This design was run with modified .lib files in place of the original ASAP7 PDK's. Gate delays, capacitances and power were changed (see the excerpt below), so these are not the results of the original ASAP7. The PDK's .lef, .gds and wire RC files are unchanged.

## config.mk

```make
export PLATFORM = asap7
export DESIGN_NAME = frame_reader_flat
export DESIGN_NICKNAME = d
export VERILOG_FILES = /design/src/rtl/frame_reader_if.sv /design/src/rtl/frame_reader.sv /design/src/flat_wrapper.sv
export SDC_FILE = /design/constraint.sdc
export NUM_CORES = 1
export LEC_CHECK = 0
export BUFFER_PORTS_ARGS = -buffer_cell BUFx2_ASAP7_75t_R
export CELL_PAD_IN_SITES_DETAIL_PLACEMENT = 1
export CELL_PAD_IN_SITES_GLOBAL_PLACEMENT = 1
export CORE_MARGIN = 1
export CORE_UTILIZATION = 39
export CORNER = TC
export CTS_CLUSTER_SIZE = 30
export DETAILED_ROUTE_END_ITERATION = 8
export PLACE_DENSITY_LB_ADDON = 0.1
export SETUP_SLACK_MARGIN = 10.0
export SYNTH_ARGS = -nofsm -noshare
export SYNTH_HDL_FRONTEND = slang
export SYNTH_SLANG_ARGS = --single-unit
export TC_NLDM_LIB_FILES = /design/modified/asap7sc7p5t_AO_RVT_TT_nldm_211120.lib /design/modified/asap7sc7p5t_INVBUF_RVT_TT_nldm_220122.lib /design/modified/asap7sc7p5t_OA_RVT_TT_nldm_211120.lib /design/modified/asap7sc7p5t_SIMPLE_RVT_TT_nldm_211120.lib /design/modified/asap7sc7p5t_SEQ_RVT_TT_nldm_220123.lib
export TNS_END_PERCENT = 1
```

## constraint.sdc

```tcl
# times in ps, capacitances in fF
create_clock -name clk_24 -period 350 [get_ports clk_24]
set_clock_uncertainty 20 [all_clocks]
set_input_delay 70 -clock clk_24 [delete_from_list [all_inputs] [get_ports clk_24]]
set_output_delay 70 -clock clk_24 [all_outputs]
set_load 2 [all_outputs]
```

## src/rtl/frame_reader_if.sv

```systemverilog
// Frame-memory read bus plus pixel stream toward the panel driver.
//   ram_addr_x/ram_addr_y : column/row address into the frame memory
//   ram_data              : pixel at that address, combinational
//   pix_data/pix_valid/pix_ready : registered pixel with valid/ready handshake
//   pix_sof/pix_eol/pix_eof      : first pixel, last pixel of line, last pixel of frame
// master = frame_reader side, slave = memory/driver side.
interface frame_reader_if #(
  parameter int unsigned PIX_W = 16
);
  logic [7:0]       ram_addr_x;
  logic [7:0]       ram_addr_y;
  logic [PIX_W-1:0] ram_data;
  logic [PIX_W-1:0] pix_data;
  logic             pix_valid;
  logic             pix_ready;
  logic             pix_sof;
  logic             pix_eol;
  logic             pix_eof;

  modport master (
    output ram_addr_x, ram_addr_y,
    input  ram_data,
    output pix_data, pix_valid, pix_sof, pix_eol, pix_eof,
    input  pix_ready
  );

  modport slave (
    input  ram_addr_x, ram_addr_y,
    output ram_data,
    input  pix_data, pix_valid, pix_sof, pix_eol, pix_eof,
    output pix_ready
  );
endinterface

```

## src/rtl/frame_reader.sv

```systemverilog
// Raster-scan frame reader. One start pulse reads exactly one WIDTH x HEIGHT frame from a
// combinational-read frame memory and presents each pixel on a registered valid/ready stage.
//   clk_24     : clock, rising edge
//   rst        : asynchronous, active-high reset
//   start      : request one frame read, sampled only while idle
//   bus        : frame_reader_if.master (memory address/data, pixel stream and flags)
//   busy       : registered, high while fetching or draining a frame
//   frame_done : one-cycle pulse after the last pixel of a frame is accepted
module frame_reader #(
  parameter int unsigned WIDTH  = 128,
  parameter int unsigned HEIGHT = 160,
  parameter int unsigned PIX_W  = 16
) (
  input  logic           clk_24,
  input  logic           rst,
  input  logic           start,
  frame_reader_if.master bus,
  output logic           busy,
  output logic           frame_done
);

  localparam logic [7:0] XMax = 8'(WIDTH - 1);
  localparam logic [7:0] YMax = 8'(HEIGHT - 1);

  typedef enum logic [1:0] {StIdle, StFetch, StDrain} state_e;

  state_e           state_q, state_d;
  logic [7:0]       x_q, x_d;
  logic [7:0]       y_q, y_d;
  logic [PIX_W-1:0] data_q, data_d;
  logic             valid_q, valid_d;
  logic             sof_q, sof_d;
  logic             eol_q, eol_d;
  logic             eof_q, eof_d;
  logic             busy_q, busy_d;
  logic             done_q, done_d;

  logic load;
  logic last_x;
  logic last_y;

  // Output stage can take a new pixel when empty or when the current one leaves this edge.
  assign load   = !valid_q || bus.pix_ready;
  assign last_x = (x_q == XMax);
  assign last_y = (y_q == YMax);

  always_comb begin
    state_d = state_q;
    x_d     = x_q;
    y_d     = y_q;
    data_d  = data_q;
    valid_d = valid_q;
    sof_d   = sof_q;
    eol_d   = eol_q;
    eof_d   = eof_q;
    busy_d  = busy_q;
    done_d  = 1'b0;

    unique case (state_q)
      StIdle: begin
        x_d = 8'd0;
        y_d = 8'd0;
        if (start) begin
          state_d = StFetch;
          busy_d  = 1'b1;
        end
      end
      StFetch: begin
        if (load) begin
          data_d  = bus.ram_data;
          valid_d = 1'b1;
          sof_d   = (x_q == 8'd0) && (y_q == 8'd0);
          eol_d   = last_x;
          eof_d   = last_x && last_y;
          if (last_x) begin
            x_d = 8'd0;
            if (last_y) begin
              // Last pixel loaded: rewind and wait for it to be taken.
              y_d     = 8'd0;
              state_d = StDrain;
            end else begin
              y_d = y_q + 8'd1;
            end
          end else begin
            x_d = x_q + 8'd1;
          end
        end
      end
      StDrain: begin
        if (valid_q && bus.pix_ready) begin
          valid_d = 1'b0;
          sof_d   = 1'b0;
          eol_d   = 1'b0;
          eof_d   = 1'b0;
          done_d  = 1'b1;
          busy_d  = 1'b0;
          state_d = StIdle;
        end
      end
      default: begin
        state_d = StIdle;
      end
    endcase
  end

  always_ff @(posedge clk_24 or posedge rst) begin
    if (rst) begin
      state_q <= StIdle;
      x_q     <= 8'd0;
      y_q     <= 8'd0;
      data_q  <= '0;
      valid_q <= 1'b0;
      sof_q   <= 1'b0;
      eol_q   <= 1'b0;
      eof_q   <= 1'b0;
      busy_q  <= 1'b0;
      done_q  <= 1'b0;
    end else begin
      state_q <= state_d;
      x_q     <= x_d;
      y_q     <= y_d;
      data_q  <= data_d;
      valid_q <= valid_d;
      sof_q   <= sof_d;
      eol_q   <= eol_d;
      eof_q   <= eof_d;
      busy_q  <= busy_d;
      done_q  <= done_d;
    end
  end

  assign bus.ram_addr_x = x_q;
  assign bus.ram_addr_y = y_q;
  assign bus.pix_data   = data_q;
  assign bus.pix_valid  = valid_q;
  assign bus.pix_sof    = sof_q;
  assign bus.pix_eol    = eol_q;
  assign bus.pix_eof    = eof_q;
  assign busy           = busy_q;
  assign frame_done     = done_q;

endmodule

```

## src/flat_wrapper.sv

```systemverilog
// flat-port wrapper written by rule: the top's interface ports become plain ports
module frame_reader_flat 
#(
  parameter int unsigned WIDTH  = 128,
  parameter int unsigned HEIGHT = 160,
  parameter int unsigned PIX_W  = 16
)
  (clk_24, rst, start, busy, frame_done, bus_ram_addr_x, bus_ram_addr_y, bus_ram_data, bus_pix_data, bus_pix_valid, bus_pix_sof, bus_pix_eol, bus_pix_eof, bus_pix_ready);
  frame_reader_if #(.PIX_W(PIX_W)) bus_i ();
  input  logic clk_24;
  input  logic rst;
  input  logic start;
  output logic busy;
  output logic frame_done;
  output wire logic [$bits(bus_i.ram_addr_x)-1:0] bus_ram_addr_x;
  output wire logic [$bits(bus_i.ram_addr_y)-1:0] bus_ram_addr_y;
  input wire logic [$bits(bus_i.ram_data)-1:0] bus_ram_data;
  output wire logic [$bits(bus_i.pix_data)-1:0] bus_pix_data;
  output wire logic [$bits(bus_i.pix_valid)-1:0] bus_pix_valid;
  output wire logic [$bits(bus_i.pix_sof)-1:0] bus_pix_sof;
  output wire logic [$bits(bus_i.pix_eol)-1:0] bus_pix_eol;
  output wire logic [$bits(bus_i.pix_eof)-1:0] bus_pix_eof;
  input wire logic [$bits(bus_i.pix_ready)-1:0] bus_pix_ready;
  assign bus_ram_addr_x = bus_i.ram_addr_x;
  assign bus_ram_addr_y = bus_i.ram_addr_y;
  assign bus_i.ram_data = bus_ram_data;
  assign bus_pix_data = bus_i.pix_data;
  assign bus_pix_valid = bus_i.pix_valid;
  assign bus_pix_sof = bus_i.pix_sof;
  assign bus_pix_eol = bus_i.pix_eol;
  assign bus_pix_eof = bus_i.pix_eof;
  assign bus_i.pix_ready = bus_pix_ready;
  frame_reader #(.WIDTH(WIDTH), .HEIGHT(HEIGHT), .PIX_W(PIX_W)) u_core (.clk_24(clk_24), .rst(rst), .start(start), .bus(bus_i), .busy(busy), .frame_done(frame_done));
endmodule
```

## asap7_excerpts/config.mk

```make
# Some lines of asap7/config.mk
# The design's config.mk overrides what is set with ?=.
export DONT_USE_CELLS          = *x1p*_ASAP7* *xp*_ASAP7*
export DONT_USE_CELLS          += SDF* ICG*
export IO_PLACER_H             ?= M4
export IO_PLACER_V             ?= M5
export MIN_ROUTING_LAYER       ?= M2
export MIN_CLK_ROUTING_LAYER   ?= M4
export MAX_ROUTING_LAYER       ?= M7
```

## asap7_excerpts/tech.lef

```lef
# Some lines of asap7/lef/asap7_tech_1x_201209.lef
LAYER M1
  TYPE ROUTING ;
  DIRECTION VERTICAL ;
  PITCH 0.036 ;
  WIDTH 0.018 ;
END M1
LAYER M2
  TYPE ROUTING ;
  DIRECTION HORIZONTAL ;
  WIDTH 0.018 ;
  PITCH 0.045 0.036 ;
END M2
LAYER M3
  TYPE ROUTING ;
  DIRECTION VERTICAL ;
  PITCH 0.036 ;
  WIDTH 0.018 ;
END M3
LAYER M4
  TYPE ROUTING ;
  DIRECTION HORIZONTAL ;
  PITCH 0.048 ;
  WIDTH 0.024 ;
END M4
LAYER M5
  TYPE ROUTING ;
  DIRECTION VERTICAL ;
  PITCH 0.048 ;
  WIDTH 0.024 ;
END M5
LAYER M6
  TYPE ROUTING ;
  DIRECTION HORIZONTAL ;
  PITCH 0.064 ;
  WIDTH 0.032 ;
END M6
LAYER M7
  TYPE ROUTING ;
  DIRECTION VERTICAL ;
  PITCH 0.064 ;
  WIDTH 0.032 ;
  TYPE ROUTING ;
  DIRECTION VERTICAL ;
END M7
# Some lines of asap7/lef/asap7sc7p5t_28_R_1x_220121a.lef
SITE asap7sc7p5t
  CLASS CORE ;
  SIZE 0.054 BY 0.270 ;
END asap7sc7p5t
```

## asap7_excerpts/setRC.tcl

```tcl
# Some lines of asap7/setRC.tcl
# kohm/um and fF/um, for estimates until the routed wires are extracted.
set_layer_rc -layer M2 -resistance 4.62311E-02 -capacitance 1.84542E-01
set_layer_rc -layer M3 -resistance 3.63251E-02 -capacitance 1.53955E-01
set_layer_rc -layer M4 -resistance 2.03083E-02 -capacitance 1.89434E-01
set_layer_rc -layer M5 -resistance 1.93005E-02 -capacitance 1.71593E-01
set_layer_rc -layer M6 -resistance 1.18619E-02 -capacitance 1.76146E-01
set_layer_rc -layer M7 -resistance 1.25311E-02 -capacitance 1.47030E-01
set_wire_rc -signal -resistance 3.23151E-02 -capacitance 1.73323E-01
set_wire_rc -clock -resistance 5.13971E-02 -capacitance 1.44549E-01
```

## asap7_excerpts/modified/cells.lib

```liberty
/* modified .lib (not the original values) */
/* Excerpt of the modified library that the flow read. Cells: for some kinds of gate, the type with
   the most instances after synthesis of the first run. Some cells of the worst setup path after
   synthesis of the first run are included. Some of that path's arcs have their delay table, with
   only the index points near the path's slews and loads. The other tables are samples, cut to their
   first index points. All files have the units and conditions of the first. Other cells, attributes
   and tables are omitted. */
/* /design/modified/asap7sc7p5t_AO_RVT_TT_nldm_211120.lib (modified) */
library (asap7sc7p5t_AO_RVT_TT_nldm_211120) {
  delay_model : table_lookup;
  capacitive_load_unit (1,ff);
  leakage_power_unit : "1pW";
  time_unit : "1ps";
  voltage_unit : "1V";
  nom_voltage : 0.7;
  lu_table_template (delay_template_7x7_x1) {
    variable_1 : input_net_transition;
    variable_2 : total_output_net_capacitance;
  }
  cell (AO21x1_ASAP7_75t_R) {
    area : 0.08748;
    leakage_power () {
      value : 277.853;
    }
    pin (Y) {
      direction : output;
      function : "(A1 * A2) + (B)";
      max_capacitance : 46.08;
      timing () {
        related_pin : "A1";
        timing_sense : positive_unate;
        timing_type : combinational;
        cell_rise (delay_template_7x7_x1) {
          index_1 ("5, 10");
          index_2 ("0.72, 1.44, 2.88");
          values ( \
            "18.6796, 22.346, 29.0081", \
            "19.9208, 23.5854, 30.2414" \
          );
        }
      }
    }
    pin (A1) {
      direction : input;
      capacitance : 0.656109;
    }
    pin (A2) {
      direction : input;
      capacitance : 0.672624;
    }
    pin (B) {
      direction : input;
      capacitance : 0.67347;
    }
  }
}
/* /design/modified/asap7sc7p5t_INVBUF_RVT_TT_nldm_220122.lib (modified) */
library (asap7sc7p5t_INVBUF_RVT_TT_nldm_211120) {
  lu_table_template (delay_template_7x7_x1) {
    variable_1 : input_net_transition;
    variable_2 : total_output_net_capacitance;
  }
  power_lut_template (power_template_7x7_x1) {
    variable_1 : input_transition_time;
    variable_2 : total_output_net_capacitance;
  }
  cell (BUFx2_ASAP7_75t_R) {
    area : 0.0729;
    leakage_power () {
      value : 255.117;
    }
    pin (Y) {
      direction : output;
      function : "A";
      max_capacitance : 92.16;
    }
    pin (A) {
      direction : input;
      capacitance : 0.454137;
    }
  }
  cell (BUFx4f_ASAP7_75t_R) {
    area : 0.11664;
    pin (Y) {
      direction : output;
      function : "A";
      max_capacitance : 184.32;
      timing () {
        related_pin : "A";
        timing_sense : positive_unate;
        timing_type : combinational;
        cell_fall (delay_template_7x7_x1) {
          index_1 ("10, 20, 40");
          index_2 ("5.76, 11.52, 23.04");
          values ( \
            "26.5359, 32.7484, 44.2812", \
            "30.8696, 37.0667, 48.5436", \
            "38.417, 44.7314, 56.2994" \
          );
        }
      }
    }
    pin (A) {
      direction : input;
      capacitance : 0.853561;
    }
  }
  cell (INVx1_ASAP7_75t_R) {
    area : 0.04374;
    leakage_power () {
      value : 78.273;
    }
    pin (Y) {
      direction : output;
      function : "!A";
      max_capacitance : 46.08;
      timing () {
        related_pin : "A";
        timing_sense : negative_unate;
        timing_type : combinational;
        cell_rise (delay_template_7x7_x1) {
          index_1 ("5, 10, 20");
          index_2 ("0.72, 1.44");
          values ( \
            "11.3968, 16.2381", \
            "14.3539, 19.1662", \
            "19.1288, 25.1932" \
          );
        }
      }
      internal_power () {
        related_pin : "A";
        rise_power (power_template_7x7_x1) {
          index_1 ("5, 10, 20");
          index_2 ("0.72, 1.44, 2.88");
          values ( \
            "0.0814559, 0.0835872, 0.085027", \
            "0.0778788, 0.0798895, 0.0805052", \
            "0.0766245, 0.0778955, 0.0804221" \
          );
        }
      }
    }
    pin (A) {
      direction : input;
      capacitance : 0.638526;
    }
  }
}
/* /design/modified/asap7sc7p5t_OA_RVT_TT_nldm_211120.lib (modified) */
library (asap7sc7p5t_OA_RVT_TT_nldm_211120) {
  lu_table_template (delay_template_7x7_x1) {
    variable_1 : input_net_transition;
    variable_2 : total_output_net_capacitance;
  }
  power_lut_template (power_template_7x7_x1) {
    variable_1 : input_transition_time;
    variable_2 : total_output_net_capacitance;
  }
  cell (OA21x2_ASAP7_75t_R) {
    area : 0.10206;
    leakage_power () {
      value : 225.834;
    }
    pin (Y) {
      direction : output;
      function : "(A1 * B) + (A2 * B)";
      max_capacitance : 92.16;
      timing () {
        related_pin : "A1";
        timing_sense : positive_unate;
        timing_type : combinational;
        cell_rise (delay_template_7x7_x1) {
          index_1 ("5, 10");
          index_2 ("1.44, 2.88, 5.76");
          values ( \
            "31.342, 36.8219, 46.3332", \
            "33.6019, 39.0781, 48.5776" \
          );
        }
      }
      internal_power () {
        related_pin : "B";
        when : "(!A1 * A2)";
        rise_power (power_template_7x7_x1) {
          index_1 ("5, 10");
          index_2 ("1.44, 2.88, 5.76");
          values ( \
            "0.137306, 0.143941, 0.150673", \
            "0.134378, 0.140814, 0.147718" \
          );
        }
      }
    }
    pin (A1) {
      direction : input;
      capacitance : 0.654527;
    }
    pin (A2) {
      direction : input;
      capacitance : 0.690171;
    }
    pin (B) {
      direction : input;
      capacitance : 0.675732;
    }
  }
}
/* /design/modified/asap7sc7p5t_SIMPLE_RVT_TT_nldm_211120.lib (modified) */
library (asap7sc7p5t_SIMPLE_RVT_TT_nldm_211120) {
  lu_table_template (delay_template_7x7_x1) {
    variable_1 : input_net_transition;
    variable_2 : total_output_net_capacitance;
  }
  cell (AND5x1_ASAP7_75t_R) {
    area : 0.11664;
    leakage_power () {
      value : 88.0172;
    }
    pin (Y) {
      direction : output;
      function : "(A * B * C * D * E)";
      max_capacitance : 368.64;
      timing () {
        related_pin : "A";
        timing_sense : positive_unate;
        timing_type : combinational;
        cell_rise (delay_template_7x7_x1) {
          index_1 ("5, 10");
          index_2 ("5.76, 11.52, 23.04");
          values ( \
            "56.1653, 80.1681, 126.75", \
            "57.2974, 81.2859, 127.909" \
          );
        }
      }
    }
    pin (A) {
      direction : input;
      capacitance : 0.44329;
    }
    pin (B) {
      direction : input;
      capacitance : 0.402189;
    }
    pin (C) {
      direction : input;
      capacitance : 0.401391;
    }
    pin (D) {
      direction : input;
      capacitance : 0.402629;
    }
    pin (E) {
      direction : input;
      capacitance : 0.434321;
    }
  }
  cell (NAND2x1_ASAP7_75t_R) {
    area : 0.08748;
    leakage_power () {
      value : 110.395;
    }
    pin (Y) {
      direction : output;
      function : "(!A) + (!B)";
      max_capacitance : 46.08;
    }
    pin (A) {
      direction : input;
      capacitance : 1.15851;
    }
    pin (B) {
      direction : input;
      capacitance : 1.15869;
    }
  }
  cell (NAND2x2_ASAP7_75t_R) {
    area : 0.1458;
    pin (Y) {
      direction : output;
      function : "(!A) + (!B)";
      max_capacitance : 92.16;
      timing () {
        related_pin : "A";
        timing_sense : negative_unate;
        timing_type : combinational;
        cell_rise (delay_template_7x7_x1) {
          index_1 ("10, 20, 40");
          index_2 ("1.44, 2.88");
          values ( \
            "20.7626, 25.9434", \
            "27.0678, 32.3337", \
            "36.6594, 43.7403" \
          );
        }
      }
    }
    pin (A) {
      direction : input;
      capacitance : 2.2488;
    }
    pin (B) {
      direction : input;
      capacitance : 2.38624;
    }
  }
  cell (NOR2x1_ASAP7_75t_R) {
    area : 0.08748;
    leakage_power () {
      value : 140.327;
    }
    pin (Y) {
      direction : output;
      function : "(!A * !B)";
      max_capacitance : 46.08;
      timing () {
        related_pin : "A";
        timing_sense : negative_unate;
        timing_type : combinational;
        cell_rise (delay_template_7x7_x1) {
          index_1 ("5, 10");
          index_2 ("0.72, 1.44");
          values ( \
            "14.3391, 18.6737", \
            "16.6621, 21.031" \
          );
        }
      }
    }
    pin (A) {
      direction : input;
      capacitance : 1.1816;
    }
    pin (B) {
      direction : input;
      capacitance : 1.20027;
    }
  }
  cell (OR2x2_ASAP7_75t_R) {
    area : 0.08748;
    leakage_power () {
      value : 207.257;
    }
    pin (Y) {
      direction : output;
      function : "(A) + (B)";
      max_capacitance : 92.16;
    }
    pin (A) {
      direction : input;
      capacitance : 0.57259;
    }
    pin (B) {
      direction : input;
      capacitance : 0.588463;
    }
  }
  cell (OR3x2_ASAP7_75t_R) {
    area : 0.10206;
    pin (Y) {
      direction : output;
      function : "(A) + (B) + (C)";
      max_capacitance : 92.16;
      timing () {
        related_pin : "B";
        timing_sense : positive_unate;
        timing_type : combinational;
        cell_fall (delay_template_7x7_x1) {
          index_1 ("10, 20, 40");
          index_2 ("1.44, 2.88, 5.76");
          values ( \
            "53.1309, 59.3561, 69.282", \
            "56.6904, 62.9178, 72.8645", \
            "64.0252, 70.1903, 80.1225" \
          );
        }
      }
    }
    pin (A) {
      direction : input;
      capacitance : 0.66835;
    }
    pin (B) {
      direction : input;
      capacitance : 0.622757;
    }
    pin (C) {
      direction : input;
      capacitance : 0.655931;
    }
  }
  cell (OR4x1_ASAP7_75t_R) {
    area : 0.10206;
    pin (Y) {
      direction : output;
      function : "(A) + (B) + (C) + (D)";
      max_capacitance : 46.08;
      timing () {
        related_pin : "D";
        timing_sense : positive_unate;
        timing_type : combinational;
        cell_fall (delay_template_7x7_x1) {
          index_1 ("40, 80");
          index_2 ("1.44, 2.88, 5.76");
          values ( \
            "70.5426, 80.3883, 96.9512", \
            "78.0787, 88.3149, 105.148" \
          );
        }
      }
    }
    pin (A) {
      direction : input;
      capacitance : 0.673678;
    }
    pin (B) {
      direction : input;
      capacitance : 0.623596;
    }
    pin (C) {
      direction : input;
      capacitance : 0.618988;
    }
    pin (D) {
      direction : input;
      capacitance : 0.640972;
    }
  }
  cell (OR5x1_ASAP7_75t_R) {
    area : 0.11664;
    pin (Y) {
      direction : output;
      function : "(A) + (B) + (C) + (D) + (E)";
      max_capacitance : 46.08;
      timing () {
        related_pin : "B";
        timing_sense : positive_unate;
        timing_type : combinational;
        cell_fall (delay_template_7x7_x1) {
          index_1 ("10, 20, 40, 80");
          index_2 ("2.88, 5.76");
          values ( \
            "79.6928, 97.5168", \
            "82.8944, 100.702", \
            "89.3738, 107.173", \
            "101.67, 119.8" \
          );
        }
      }
    }
    pin (A) {
      direction : input;
      capacitance : 0.583827;
    }
    pin (B) {
      direction : input;
      capacitance : 0.530724;
    }
    pin (C) {
      direction : input;
      capacitance : 0.528847;
    }
    pin (D) {
      direction : input;
      capacitance : 0.529559;
    }
    pin (E) {
      direction : input;
      capacitance : 0.571717;
    }
  }
  cell (TIEHIx1_ASAP7_75t_R) {
    area : 0.04374;
    leakage_power () {
      value : 2.02548;
    }
    pin (H) {
      direction : output;
      function : "1";
    }
  }
  cell (XNOR2x2_ASAP7_75t_R) {
    area : 0.16038;
    leakage_power () {
      value : 548.766;
    }
    pin (Y) {
      direction : output;
      function : "(A * B) + (!A * !B)";
      max_capacitance : 92.16;
      timing () {
        related_pin : "A";
        timing_sense : positive_unate;
        timing_type : combinational;
        when : "B";
        cell_rise (delay_template_7x7_x1) {
          index_1 ("5, 10, 20");
          index_2 ("1.44, 2.88");
          values ( \
            "29.9411, 34.9941", \
            "31.5197, 36.5721", \
            "34.5936, 39.6292" \
          );
        }
      }
    }
    pin (A) {
      direction : input;
      capacitance : 1.19637;
    }
    pin (B) {
      direction : input;
      capacitance : 1.15663;
    }
  }
}
/* /design/modified/asap7sc7p5t_SEQ_RVT_TT_nldm_220123.lib (modified) */
library (asap7sc7p5t_SEQ_RVT_TT_nldm_220123) {
  lu_table_template (delay_template_7x7) {
    variable_1 : input_net_transition;
    variable_2 : total_output_net_capacitance;
  }
  power_lut_template (passive_power_template_7x1) {
    variable_1 : input_transition_time;
  }
  cell (DFFASRHQNx1_ASAP7_75t_R) {
    area : 0.37908;
    leakage_power () {
      value : 352.037;
    }
    pin (QN) {
      direction : output;
      function : "IQN";
      max_capacitance : 46.08;
      timing () {
        related_pin : "CLK";
        timing_sense : non_unate;
        timing_type : rising_edge;
        cell_fall (delay_template_7x7) {
          index_1 ("5, 10");
          index_2 ("0.72, 1.44");
          values ( \
            "51.7931, 57.5517", \
            "53.4875, 59.2593" \
          );
        }
      }
    }
    pin (CLK) {
      direction : input;
      capacitance : 0.509189;
      internal_power () {
        when : "(!D * !RESETN * !SETN * !QN)";
        rise_power (passive_power_template_7x1) {
          index_1 ("5, 10");
          values ( \
            "0.170889, 0.169029" \
          );
        }
      }
    }
    pin (D) {
      direction : input;
      capacitance : 0.617847;
    }
    pin (RESETN) {
      direction : input;
      capacitance : 0.813769;
    }
    pin (SETN) {
      direction : input;
      capacitance : 1.1874;
    }
    ff (IQN,IQNN) {
      clear : "!SETN";
      clocked_on : "CLK";
      next_state : "!D";
      preset : "!RESETN";
    }
  }
}
```

The following results are with the modified .lib, not the original.
# == Use of the excerpt's cells after synthesis of the first run ==
# synth_cell_usage
lib_cell,n,area_um2
INVx1,43,1.881
DFFASRHQNx1,40,15.163
OA21x2,24,2.449
OR2x2,18,1.575
BUFx2,12,0.875
AO21x1,8,0.700
AND5x1,7,0.816
NOR2x1,7,0.612
OR5x1,4,0.467
OR4x1,3,0.306
NAND2x1,3,0.262
BUFx4f,2,0.233
XNOR2x2,1,0.160
NAND2x2,1,0.146
OR3x2,1,0.102
TIEHIx1,1,0.044
types not in the excerpt (18),56,6.532
all cells,231,32.324

# == Slew, load and delay along the worst setup path after synthesis of the first run ==
# No wires, ideal clock.
# synth_launch
path_type,register -> register
launch_clk_at_ps,0.0
# synth_path_arcs
lib_cell,pins,edge_in_out,input_transition_ps,fanout,output_load_fF,cell_delay_ps,out_arrival_ps
DFFASRHQNx1,CLK->QN,rise->fall,0.0,1,0.85,51.2,51.2
BUFx4f,A->Y,fall->fall,22.2,9,8.02,34.1,85.3
OR5x1,B->Y,fall->fall,21.7,6,4.34,92.4,177.7
OR4x1,D->Y,fall->fall,61.6,4,2.22,80.0,257.8
OR3x2,B->Y,fall->fall,37.5,2,3.64,71.9,329.7
NAND2x2,A->Y,fall->rise,34.5,1,0.62,30.3,359.9
# synth_capture
arrival_time_ps,359.9
required_ps,304.4
slack_ps,-55.5

The following results are with the modified .lib, not the original.
==> results of run 1 <==
## flip-flops by register name, summed over array words and instances (netlist names)
register / count
u_core.busy: 1
u_core.bus.pix_eof: 1
u_core.bus.pix_data: 16
u_core.bus.pix_sof: 1
u_core.state_q: 2
u_core.frame_done: 1
u_core.bus.pix_eol: 1
u_core.bus.pix_valid: 1
u_core.bus.ram_addr_x: 8
u_core.bus.ram_addr_y: 8
## metrics by stage
stage,utilization,area (um2),setup TNS (ps),std cells
after floorplan,-,34.0,-587,270
after global placement,0.510,41.3,-2.54,404
after detailed placement,0.510,41.3,-10.3,404
after CTS,0.520,42.0,-10.8,412
after global routing,0.523,42.3,-62.3,414
final,0.523,42.3,-10.4,414
## metal layers
metal	vias up	wire length, um	GRT usage
M3	128	362	0.155
M2	1443	303	0.171
M7	-	0	0
M1	959	-	-
M6	0	0	0
M4	34	60	0.0237
M5	0	25	0.0215
## logic make-up after synthesis
kind of cell | Yosys count | synth area share
buffers and inverters | 63 | 0.113
AOI/OAI and AO/OA | 53 | 0.189
and+or+nand+nor | 73 | 0.222
xor gates and xnor gates | 1 | 0.00496
other | 1 | 0.00135
DFF | 40 | 0.469
## what timing repair did
action,CTS,global route
setup buffers,0,2
gates cloned,0,0
resized for setup,3,4
setup endpoints to repair,9,26
pin swaps,10,19
hold buffers,0,0
## synth_stat cells
| master | count | area, um2 |
|---|---|---|
| AND2x2 | 4 | 0.350 |
| AND3x1 | 5 | 0.437 |
| AND4x1 | 7 | 0.714 |
| AND5x1 | 7 | 0.816 |
| AO211x2 | 3 | 0.700 |
| AO21x1 | 8 | 0.700 |
| AO22x1 | 1 | 0.131 |
| AO32x1 | 2 | 0.233 |
| AOI211x1 | 1 | 0.175 |
| AOI21x1 | 5 | 0.583 |
| BUFx2 | 12 | 0.875 |
| BUFx3 | 2 | 0.175 |
| BUFx4f | 2 | 0.233 |
| BUFx6f | 3 | 0.437 |
| DFFASRHQNx1 | 40 | 15.2 |
| INVx1 | 43 | 1.88 |
| INVx2 | 1 | 0.0583 |
| NAND2x1 | 3 | 0.262 |
| NAND2x2 | 1 | 0.146 |
| NAND3x1 | 1 | 0.160 |
| NOR2x1 | 7 | 0.612 |
| NOR3x1 | 2 | 0.321 |
| OA211x2 | 3 | 0.350 |
| OA21x2 | 24 | 2.45 |
| OA31x2 | 1 | 0.219 |
| OAI21x1 | 5 | 0.583 |
| OR2x2 | 18 | 1.57 |
| OR3x1 | 9 | 0.787 |
| OR3x2 | 1 | 0.102 |
| OR4x1 | 3 | 0.306 |
| OR4x2 | 1 | 0.117 |
| OR5x1 | 4 | 0.467 |
| TIEHIx1 | 1 | 0.0437 |
| XNOR2x2 | 1 | 0.160 |
## worst max-delay path by stage
stage	from	end	slack [ps]	cells past startpoint
after floorplan	u_core.bus.ram_addr_x[2]	u_core.bus.pix_eof	-53	6
after global placement	bus_pix_ready	u_core.bus.pix_eof	-2	6
after global routing	u_core.bus.ram_addr_x[0]	u_core.bus.pix_eof	-13	4
after CTS	u_core.bus.ram_addr_x[2]	u_core.bus.pix_eof	-5	4
final	u_core.bus.ram_addr_x[0]	u_core.bus.pix_eof	-4	4
after detailed placement	bus_pix_ready	u_core.bus.pix_eof	-6	6
## area by class of cell
type | count | area share
flip-flops and latches | 40 | 0.359
multi-input cells | 127 | 0.319
repair buffers | 89 | 0.173
inverters | 44 | 0.0469
well taps | 66 | 0.0455
tie cells | 40 | 0.0414
clock buffers | 8 | 0.0162
## report_power, final
part / switching, W / internal (W) / total, W
Combinational: 0.0000733 / 0.0000520 / 0.000125
Sequential: 0.00000844 / 0.0000795 / 0.0000879
Clock: 0.0000458 / 0.0000268 / 0.0000725
==> metrics.md, run 1 <==
| Metric | Value |
|---|---|
| Syn_area_per_cell | 0.140 um2 |
| Nets | 367 |
| Post-DP HPWL | between 500 and 600 um |
| Total GRT Usage | 0.0763 |
| Failing checks | setup timing |
| WHS Endpoint | u_core.frame_done |
| Synth-to-layout area growth | 30.8% |
| Post-route DRC | 0 |
| RR Startpoint | u_core.bus.ram_addr_x[0] |
| Top Family by Delay on Critical Path | simple AND/OR/NAND/NOR gates |
| Post-Place Worst Slack | -6.20 ps |
| Hold Slack | 16.8 ps |
| Antenna Violating Nets Remaining | 0 |
| Worst Path Arrival | 379 ps |
| Setup violations, final | 4 |
| Pwr Density | 6760 mW/mm2 |
| Total grt overflow | 0 |
| Total CTS buffers | 5 |
| First-pass GRT wire length | 1190 um |
| Worst r2r path cells | 4 |
| Clock latency on the worst-skew pair | 64 ps |
| Setup crit start kind | register |
| Total power | 0.000286 W |
| Worst-path maximum fanout | 3 |
| Die Y | 11.1 um |
| Post-Syn Instances | ~230 |
| Largest net degree at the start of global routing | 41 |
| Synth cell types | 34 |
| Synthesis Warnings | 1 |
| Sequential fraction of the synthesis area | 0.469 |
| MaxCap Viol Count | 0 |
| Status | finished with violations |
| Die width | about 11 um |
| Final WL | 753 um |
| Fmax | around 2.8 GHz |
| RSZ-0062 raised after global routing | true |
| # IOs | 58 |
| Hold path startpoint | bus_pix_ready |
| DR vias | 2564 |
| R2R Path End | u_core.bus.pix_eof |
| DR pass1 iterations | 3 |
| Crit Path Class | register to register |
| CTS H-Tree Depth | 2 |
| TritonCTS clock tree | built |
| #FFs+latches synth | 40 |
| Worst Setup End Kind | register |
| Port Buf Inserts | 57 |
| Maximum vdd ir drop | 0.00165 V |
| Leakage | just over 50 nW |
| Final worst path period need | between 300 and 400 ps |
| GP Congestion | roughly 0.56 |
| Worst-Margin Slew | 153 ps |
| Root Driver | BUFx2 |
| # diodes | 0 |
| Die area | 123 um2 |
| Sink Count | 40 |
| Buf+Inv Stages, Crit Path | 0 |
| Worst EP required | 375 ps |
| Fin crit share | 1.01 |
| CP max stage delay | a little under 80 ps |
| DR vias/cell | slightly above 6 |
| Commonest non-fill, non-tap cell in the layout | BUFx2 |
| Normalized max-slew margin | 0.521 |
| DR iter-0 viols | 70 |
| Longest Clk Path Bufs | 2 |
| Critical path's slowest cell | OR4x2 |
| Register area | approximately 15 um2 |
| CTS clock-pin slew for the worst setup and hold paths | 46 ps |
| Rows | 33 |
| Multi-input logic area | approximately 13 um2 |
| Reg2reg setup slack | -4 ps |
| Fill cell count | 591 |
| Core area | between 80 and 90 um2 |
| Slew Limit Fails | 0 |
| Hold Path Class | input port to register |
| Hold Path Stages | 2 |
| Layout cell share with drive strength beyond 1 | 0.457 |
| Synthesized cell area | 32.3 um2 |
| Vias in the first global route | 2418 |
| Initial Util | 0.400 |
| Wire per inst | 1.82 um |
| Final-report hold violation count | 0 |
| Post-route setup slack | -3.89 ps |
| Most frequent cells in the layout | BUFx2, INVx1, DFFASRHQNx1, TIEHIx1, BUFx3 |
| Cells along the critical path | OR4x1 > OR4x2 > OR3x2 > NAND2x2 |
Note: power is estimated with default switching activity, not from simulation.
==> run 2: changes to the inputs <==
--- a/config.mk
+++ b/config.mk
@@ -14,7 +14,7 @@
 export CTS_CLUSTER_SIZE = 30
 export DETAILED_ROUTE_END_ITERATION = 8
 export PLACE_DENSITY_LB_ADDON = 0.1
-export SETUP_SLACK_MARGIN = 10.0
+export SETUP_SLACK_MARGIN = 5.0
 export SYNTH_ARGS = -nofsm -noshare
 export SYNTH_HDL_FRONTEND = slang
 export SYNTH_SLANG_ARGS = --single-unit
The following results are with the modified .lib, not the original.
==> metrics.md, run 2 (same netlist as run 1, synthesis figures left out) <==
| Metric | Value |
|---|---|
| Status | finished with violations |
| Die area | 123 um2 |
| Total grt overflow | 0 |
| Root Driver | BUFx2 |
| Longest Clk Path Bufs | 2 |
| Placed cells | 404 |
| # IOs | 58 |
| CTS clock-pin slew for the worst setup and hold paths | 46 ps |
| TritonCTS clock tree | built |
| Fmax | 2.83 GHz |
| Hold Path Class | input port to register |
| Post-route DRC | 0 |
| Reg2reg setup slack | -4 ps |
| Final WL | 752 um |
| Hold Slack | 16.2 ps |
| Wire per inst | 1.82 um |
| Final worst path period need | 354 ps |
| Setup crit start kind | register |
| Worst Path Arrival | ~380 ps |
| CTS H-Tree Depth | 2 |
| Total CTS buffers | 5 |
| Register area | 15.2 um2 |
| Commonest non-fill, non-tap cell in the layout | BUFx2 |
| # diodes | 0 |
| DR iter-0 viols | 73 |
| Final instance area | 42.2 um2 |
| Multi-input logic area | approximately 13 um2 |
| Post-DP HPWL | 578 um |
| WHS Endpoint | u_core.frame_done |
| Cell Area, Placed | about 41 um2 |
| Clock latency on the worst-skew pair | 65 ps |
| Wire length on M2 | 301 um |
| First-pass GRT wire length | 1190 um |
| Worst-Margin Slew | around 150 ps |
| Antenna Violating Nets Remaining | 0 |
| Slew Limit Fails | 0 |
| Setup violations, final | 4 |
| Hold path startpoint | bus_pix_ready |
| Crit Path Class | register to register |
| Core area | 80.8 um2 |
| Worst EP required | approximately 380 ps |
| Normalized max-slew margin | 0.519 |
| Total GRT Usage | 0.0762 |
| RR Startpoint | u_core.bus.ram_addr_x[0] |
| Final-report hold violation count | 0 |
| Worst r2r path cells | 4 |
| Final Util | 0.522 |
| Synth-to-layout area growth | 30.6% |
| Worst Setup End Kind | register |
| Worst-path maximum fanout | 3 |
| Post-route setup slack | -3.76 ps |
| Maximum vdd ir drop | 0.00165 V |
| Sink Count | 40 |
| RSZ-0062 raised after global routing | true |
| Nets | 367 |
| M4 Wirelength | around 60 um |
| M3 WL | 364 um |
| Die width | between 10 and 15 um |
| DR vias | 2571 |
| Hold Path Stages | 2 |
| MaxCap Viol Count | 0 |
| Vias in the first global route | 2417 |
| Port Buf Inserts | between 50 and 60 |
| Die Y | 11.1 um |
| GP Congestion | ~0.56 |
| Fin crit share | 1.01 |
| Post-Layout Cell Count | 414 |
| Max reg flops | 16 |
| DR pass1 iterations | 3 |
| R2R Path End | u_core.bus.pix_eof |
| Most frequent cells in the layout | BUFx2, INVx1, DFFASRHQNx1, TIEHIx1, BUFx3 |
| Rows | 33 |
| Largest net degree at the start of global routing | 41 |
| Top routing layer used | M5 |
| Fill cell count | 591 |
| Initial Util | 0.400 |
| Pwr Density | 6760 mW/mm2 |
| Post-route setup TNS | -9.01 ps |
| Layout cell share with drive strength beyond 1 | 0.457 |
| Leakage | 50.8 nW |
| DR vias/cell | 6.21 |
| Failing checks | setup timing |
run 2: worst max-delay path by stage:
stage / depth (start not counted) / to / slack, ps / from
2_1_floorplan: 6 / u_core.bus.pix_eof / -53 / u_core.bus.ram_addr_x[2]
3_3_place_gp: 6 / u_core.bus.pix_eof / -2 / bus_pix_ready
3_5_place_dp: 6 / u_core.bus.pix_eof / -6 / bus_pix_ready
4_1_cts: 4 / u_core.bus.pix_eof / -5 / u_core.bus.ram_addr_x[2]
5_1_grt: 4 / u_core.bus.pix_eof / -13 / u_core.bus.ram_addr_x[0]
6_report: 4 / u_core.bus.pix_eof / -4 / u_core.bus.ram_addr_x[0]
run 2: layer usage:
layer / vias to the layer above / global-route usage
M7: - / 0
M6: 0 / 0
M5: 0 / 0.0215
M4: 34 / 0.0237
M3: 127 / 0.155
M2: 1451 / 0.171
M1: 959 / -
run 2: repair_timing:
| action | in CTS | in global routing |
|---|---|---|
| resized for setup | 3 | 2 |
| setup endpoints to repair | 9 | 18 |
| hold buffers | 0 | 0 |
| setup buffers | 0 | 2 |
| pin swaps | 8 | 10 |
run 2: worst max-delay path, stage by stage, from the launching register on:
cell and delay (ps):
DFFASRHQNx1 69, OR4x1 70, OR4x2 79, OR3x2 70, NAND2x2 26
run 2: metrics by stage:
step / worst slack, ps / power (W)
floorplan: -53.3 / 0.000183
global placement: -1.88 / 0.000213
detailed placement: -6.20 / 0.000214
CTS: -5.06 / 0.000287
global route: -12.8 / 0.000299
finish: -3.76 / 0.000286
run 2: layout make-up:
| class | instances | share of cell area |
|---|---|---|
| inverter | 44 | 0.0470 |
| multi-input combinational | 127 | 0.319 |
| sequential | 40 | 0.359 |
| timing repair buffer | 89 | 0.172 |
| tap | 66 | 0.0456 |
| clock buffer | 8 | 0.0162 |
| tie | 40 | 0.0414 |
run 2: power breakdown:
part / leakage, nW / internal [W] / total, W / switching, W
Combinational: 41.1 / 0.0000517 / 0.000125 / 0.0000733
Sequential: 8.31 / 0.0000795 / 0.0000879 / 0.00000842
Clock: 1.40 / 0.0000268 / 0.0000726 / 0.0000458
Total: 50.8 / 0.000158 / 0.000286 / 0.000128
==> run 3: changes to the inputs <==
--- a/config.mk
+++ b/config.mk
@@ -5,15 +5,18 @@
 export SDC_FILE = /design/constraint.sdc
 export NUM_CORES = 1
 export LEC_CHECK = 0
+export ABC_AREA = 1
 export BUFFER_PORTS_ARGS = -buffer_cell BUFx2_ASAP7_75t_R
+export CAP_MARGIN = 20
 export CELL_PAD_IN_SITES_DETAIL_PLACEMENT = 1
 export CELL_PAD_IN_SITES_GLOBAL_PLACEMENT = 1
 export CORE_MARGIN = 1
-export CORE_UTILIZATION = 39
+export CORE_UTILIZATION = 38
 export CORNER = TC
 export CTS_CLUSTER_SIZE = 30
 export DETAILED_ROUTE_END_ITERATION = 8
 export PLACE_DENSITY_LB_ADDON = 0.1
+export RECOVER_POWER = 25
 export SETUP_SLACK_MARGIN = 5.0
 export SYNTH_ARGS = -nofsm -noshare
 export SYNTH_HDL_FRONTEND = slang
The following results are with the modified .lib, not the original.
==> metrics.md, run 3 <==
| Metric | Value |
|---|---|
| Status | finished clean |
| # diodes | 0 |
| Final worst path period need | 332 ps |
| Total grt overflow | 0 |
| CP max stage delay | roughly 85 ps |
| Antenna Violating Nets Remaining | 0 |
| Post-route DRC | 0 |
| Setup violations, final | 0 |
| Worst-path maximum fanout | 4 |
| Die Y | roughly 11 um |
| Clock Power Share | 0.370 |
| Sequential fraction of the synthesis area | 0.471 |
| Placed cells | 403 |
| Commonest non-fill, non-tap cell in the layout | BUFx2 |
| Total CTS buffers | 5 |
| TritonCTS clock tree | built |
| MaxCap Viol Count | 0 |
| Most common cell in the netlist | INVx1 |
| Area contributors post-synth | DFFASRHQNx1, AND3x1, AO21x1, INVx1, AOI21x1 |
| Worst EP required | 260 ps |
| DR pass1 iterations | 2 |
| First-pass GRT wire length | 1140 um |
| Total GRT Usage | 0.0724 |
| Async SR Flop Fraction | 1.00 |
| Synthesis Warnings | 1 |
| CTS H-Tree Depth | 2 |
| Leakage | 52.7 nW |
| Worst Path Arrival | 242 ps |
| Maximum vdd ir drop | 0.00222 V |
| Cell-internal power | about 0.00015 W |
| Worst Setup End Kind | output pin |
| Top Family by Delay on Critical Path | buffers and inverters |
| Vias in the first global route | between 2000 and 2500 |
| Buf+Inv Stages, Crit Path | 2 |
| Worst-Margin Slew | 127 ps |
| Fin crit share | 0.949 |
| Post-Place Worst Slack | 22.6 ps |
| Total power | 0.000261 W |
| DR vias/cell | 5.81 |
| Synth cell types | 29 |
| Port Buf Inserts | 57 |
| Ys flop type | DFFASRHQNx1 |
| # IOs | 58 |
| P_sw | 0.000110 W |
| Die width | 11.2 um |
| Cells along the critical path | INVx1 > BUFx2 |
| DR iter-0 viols | 59 |
| #FFs+latches synth | 40 |
| Fmax | 3.01 GHz |
| Area share of the leading cell type in the synthesized netlist | 0.471 |
| Largest net degree at the start of global routing | 25 |
| Nets | 365 |
| Post-route setup slack | 18.0 ps |
| Hold Path Class | input port to register |
| Logic pwr share | 0.303 |
| CTS clock-pin slew for the worst setup and hold paths | approximately 50 ps |
| Post-synth top area cell | DFFASRHQNx1 |
| GP Congestion | 0.524 |
| Pwr Density | 6350 mW/mm2 |
| Synthesized cell area | 32.2 um2 |
| Clock latency on the worst-skew pair | 67 ps |
| Most frequent cells in the layout | BUFx2, INVx1, DFFASRHQNx1, TIEHIx1, AND3x1 |
| Post-DP HPWL | 563 um |
| DR vias | 2392 |
| Top post-synthesis cells by count | INVx1, DFFASRHQNx1, AND3x1 |
| Longest Clk Path Bufs | 2 |
| Crit Path Class | register to output pin |
| Root Driver | BUFx2 |
| Wire per inst | 1.71 um |
| Post-route setup TNS | 0 ps |
| Layout cell share with drive strength beyond 1 | 0.318 |
| Initial Util | 0.396 |
| Sink Count | 40 |
| Sequential share of power | 0.327 |
| Slew Limit Fails | 0 |
| Critical path's slowest cell | DFFASRHQNx1 |
| Final-report hold violation count | 0 |
| Post-CTS setup buffer count | 0 |
| Normalized max-slew margin | 0.604 |
| Max reg flops | 16 |
| RSZ-0062 raised after global routing | false |
| Setup crit start kind | register |
| Syn_area_per_cell | 0.133 um2 |
| Sw Ratio | 0.424 |
| Post-Layout Cell Count | 412 |
| Synth-to-layout area growth | 27.4% |
| Post-Syn Instances | 242 |
| Final WL | 704 um |
| Rows | 33 |
| Die area | approximately 130 um2 |
| Core area | 81.3 um2 |
## run 3: final timing paths
kind,start,to,slack [ps],depth (start not counted)
setup / recovery,u_core.bus.ram_addr_x[0],bus_ram_addr_x[0],18,2
hold / removal,bus_pix_ready,u_core.frame_done,11,2
setup reg to reg,u_core.state_q[0],u_core.bus.ram_addr_y[2],24,7
hold reg to reg,u_core.bus.ram_addr_x[7],u_core.bus.ram_addr_x[7],50,1
max in group asynchronous,rst,u_core.bus.ram_addr_x[3],152,4
min in group asynchronous,rst,u_core.bus.pix_data[7],31,3
## run 3: power groups by stage
stage / combinational [W] / clock, W / sequential, W
4_1_cts: 0.0000802 / 0.0000986 / 0.0000854
6_report: 0.0000790 / 0.0000965 / 0.0000851
2_1_floorplan: 0.0000595 / 0 / 0.0000851
3_3_place_gp: 0.0000788 / 0 / 0.0000872
5_1_grt: 0.0000844 / 0.000102 / 0.0000863
3_5_place_dp: 0.0000796 / 0 / 0.0000879
## run 3: area by class of cell
class                      instances  area [um2]
timing repair buffer              66        5.02
tap                               66        1.92
inverter                          56        2.92
clock buffer                       7       0.948
fill                             603        40.3
tie                               40        1.75
sequential                        40        15.2
clock inverter                     1       0.102
multi-input combinational        136        13.2
## run 3: what timing repair did
action | in CTS | in global routing
hold buffers | 1 | 0
resized for setup | 0 | 0
endpoints found under the hold margin | 7 | 0
## run 3: layer usage
layer  vias to the layer above  wire length (um)  track usage
M1                         939                 -            -
M2                        1299               284        0.157
M3                         113               336        0.145
M4                          41                51       0.0244
M5                           0                31       0.0270
M6                           0                 0            0
M7                           -                 0            0
## run 3: cells by family after synthesis
family	count (synthesis)	synth area share
compound gates	61	0.190
xor+xnor	1	0.00498
buf+inv	65	0.117
flops	40	0.471
other cells	1	0.00136
simple gates	74	0.215
## run 3: stage by stage
step	hold slack (ps)	util	area, um2
global route	5.18	0.505	41.0
global placement	53.3	0.492	40.0
finish	11.2	0.505	41.0
CTS	8.62	0.506	41.1
floorplan	44.7	-	33.9
detailed placement	52.4	0.492	40.0
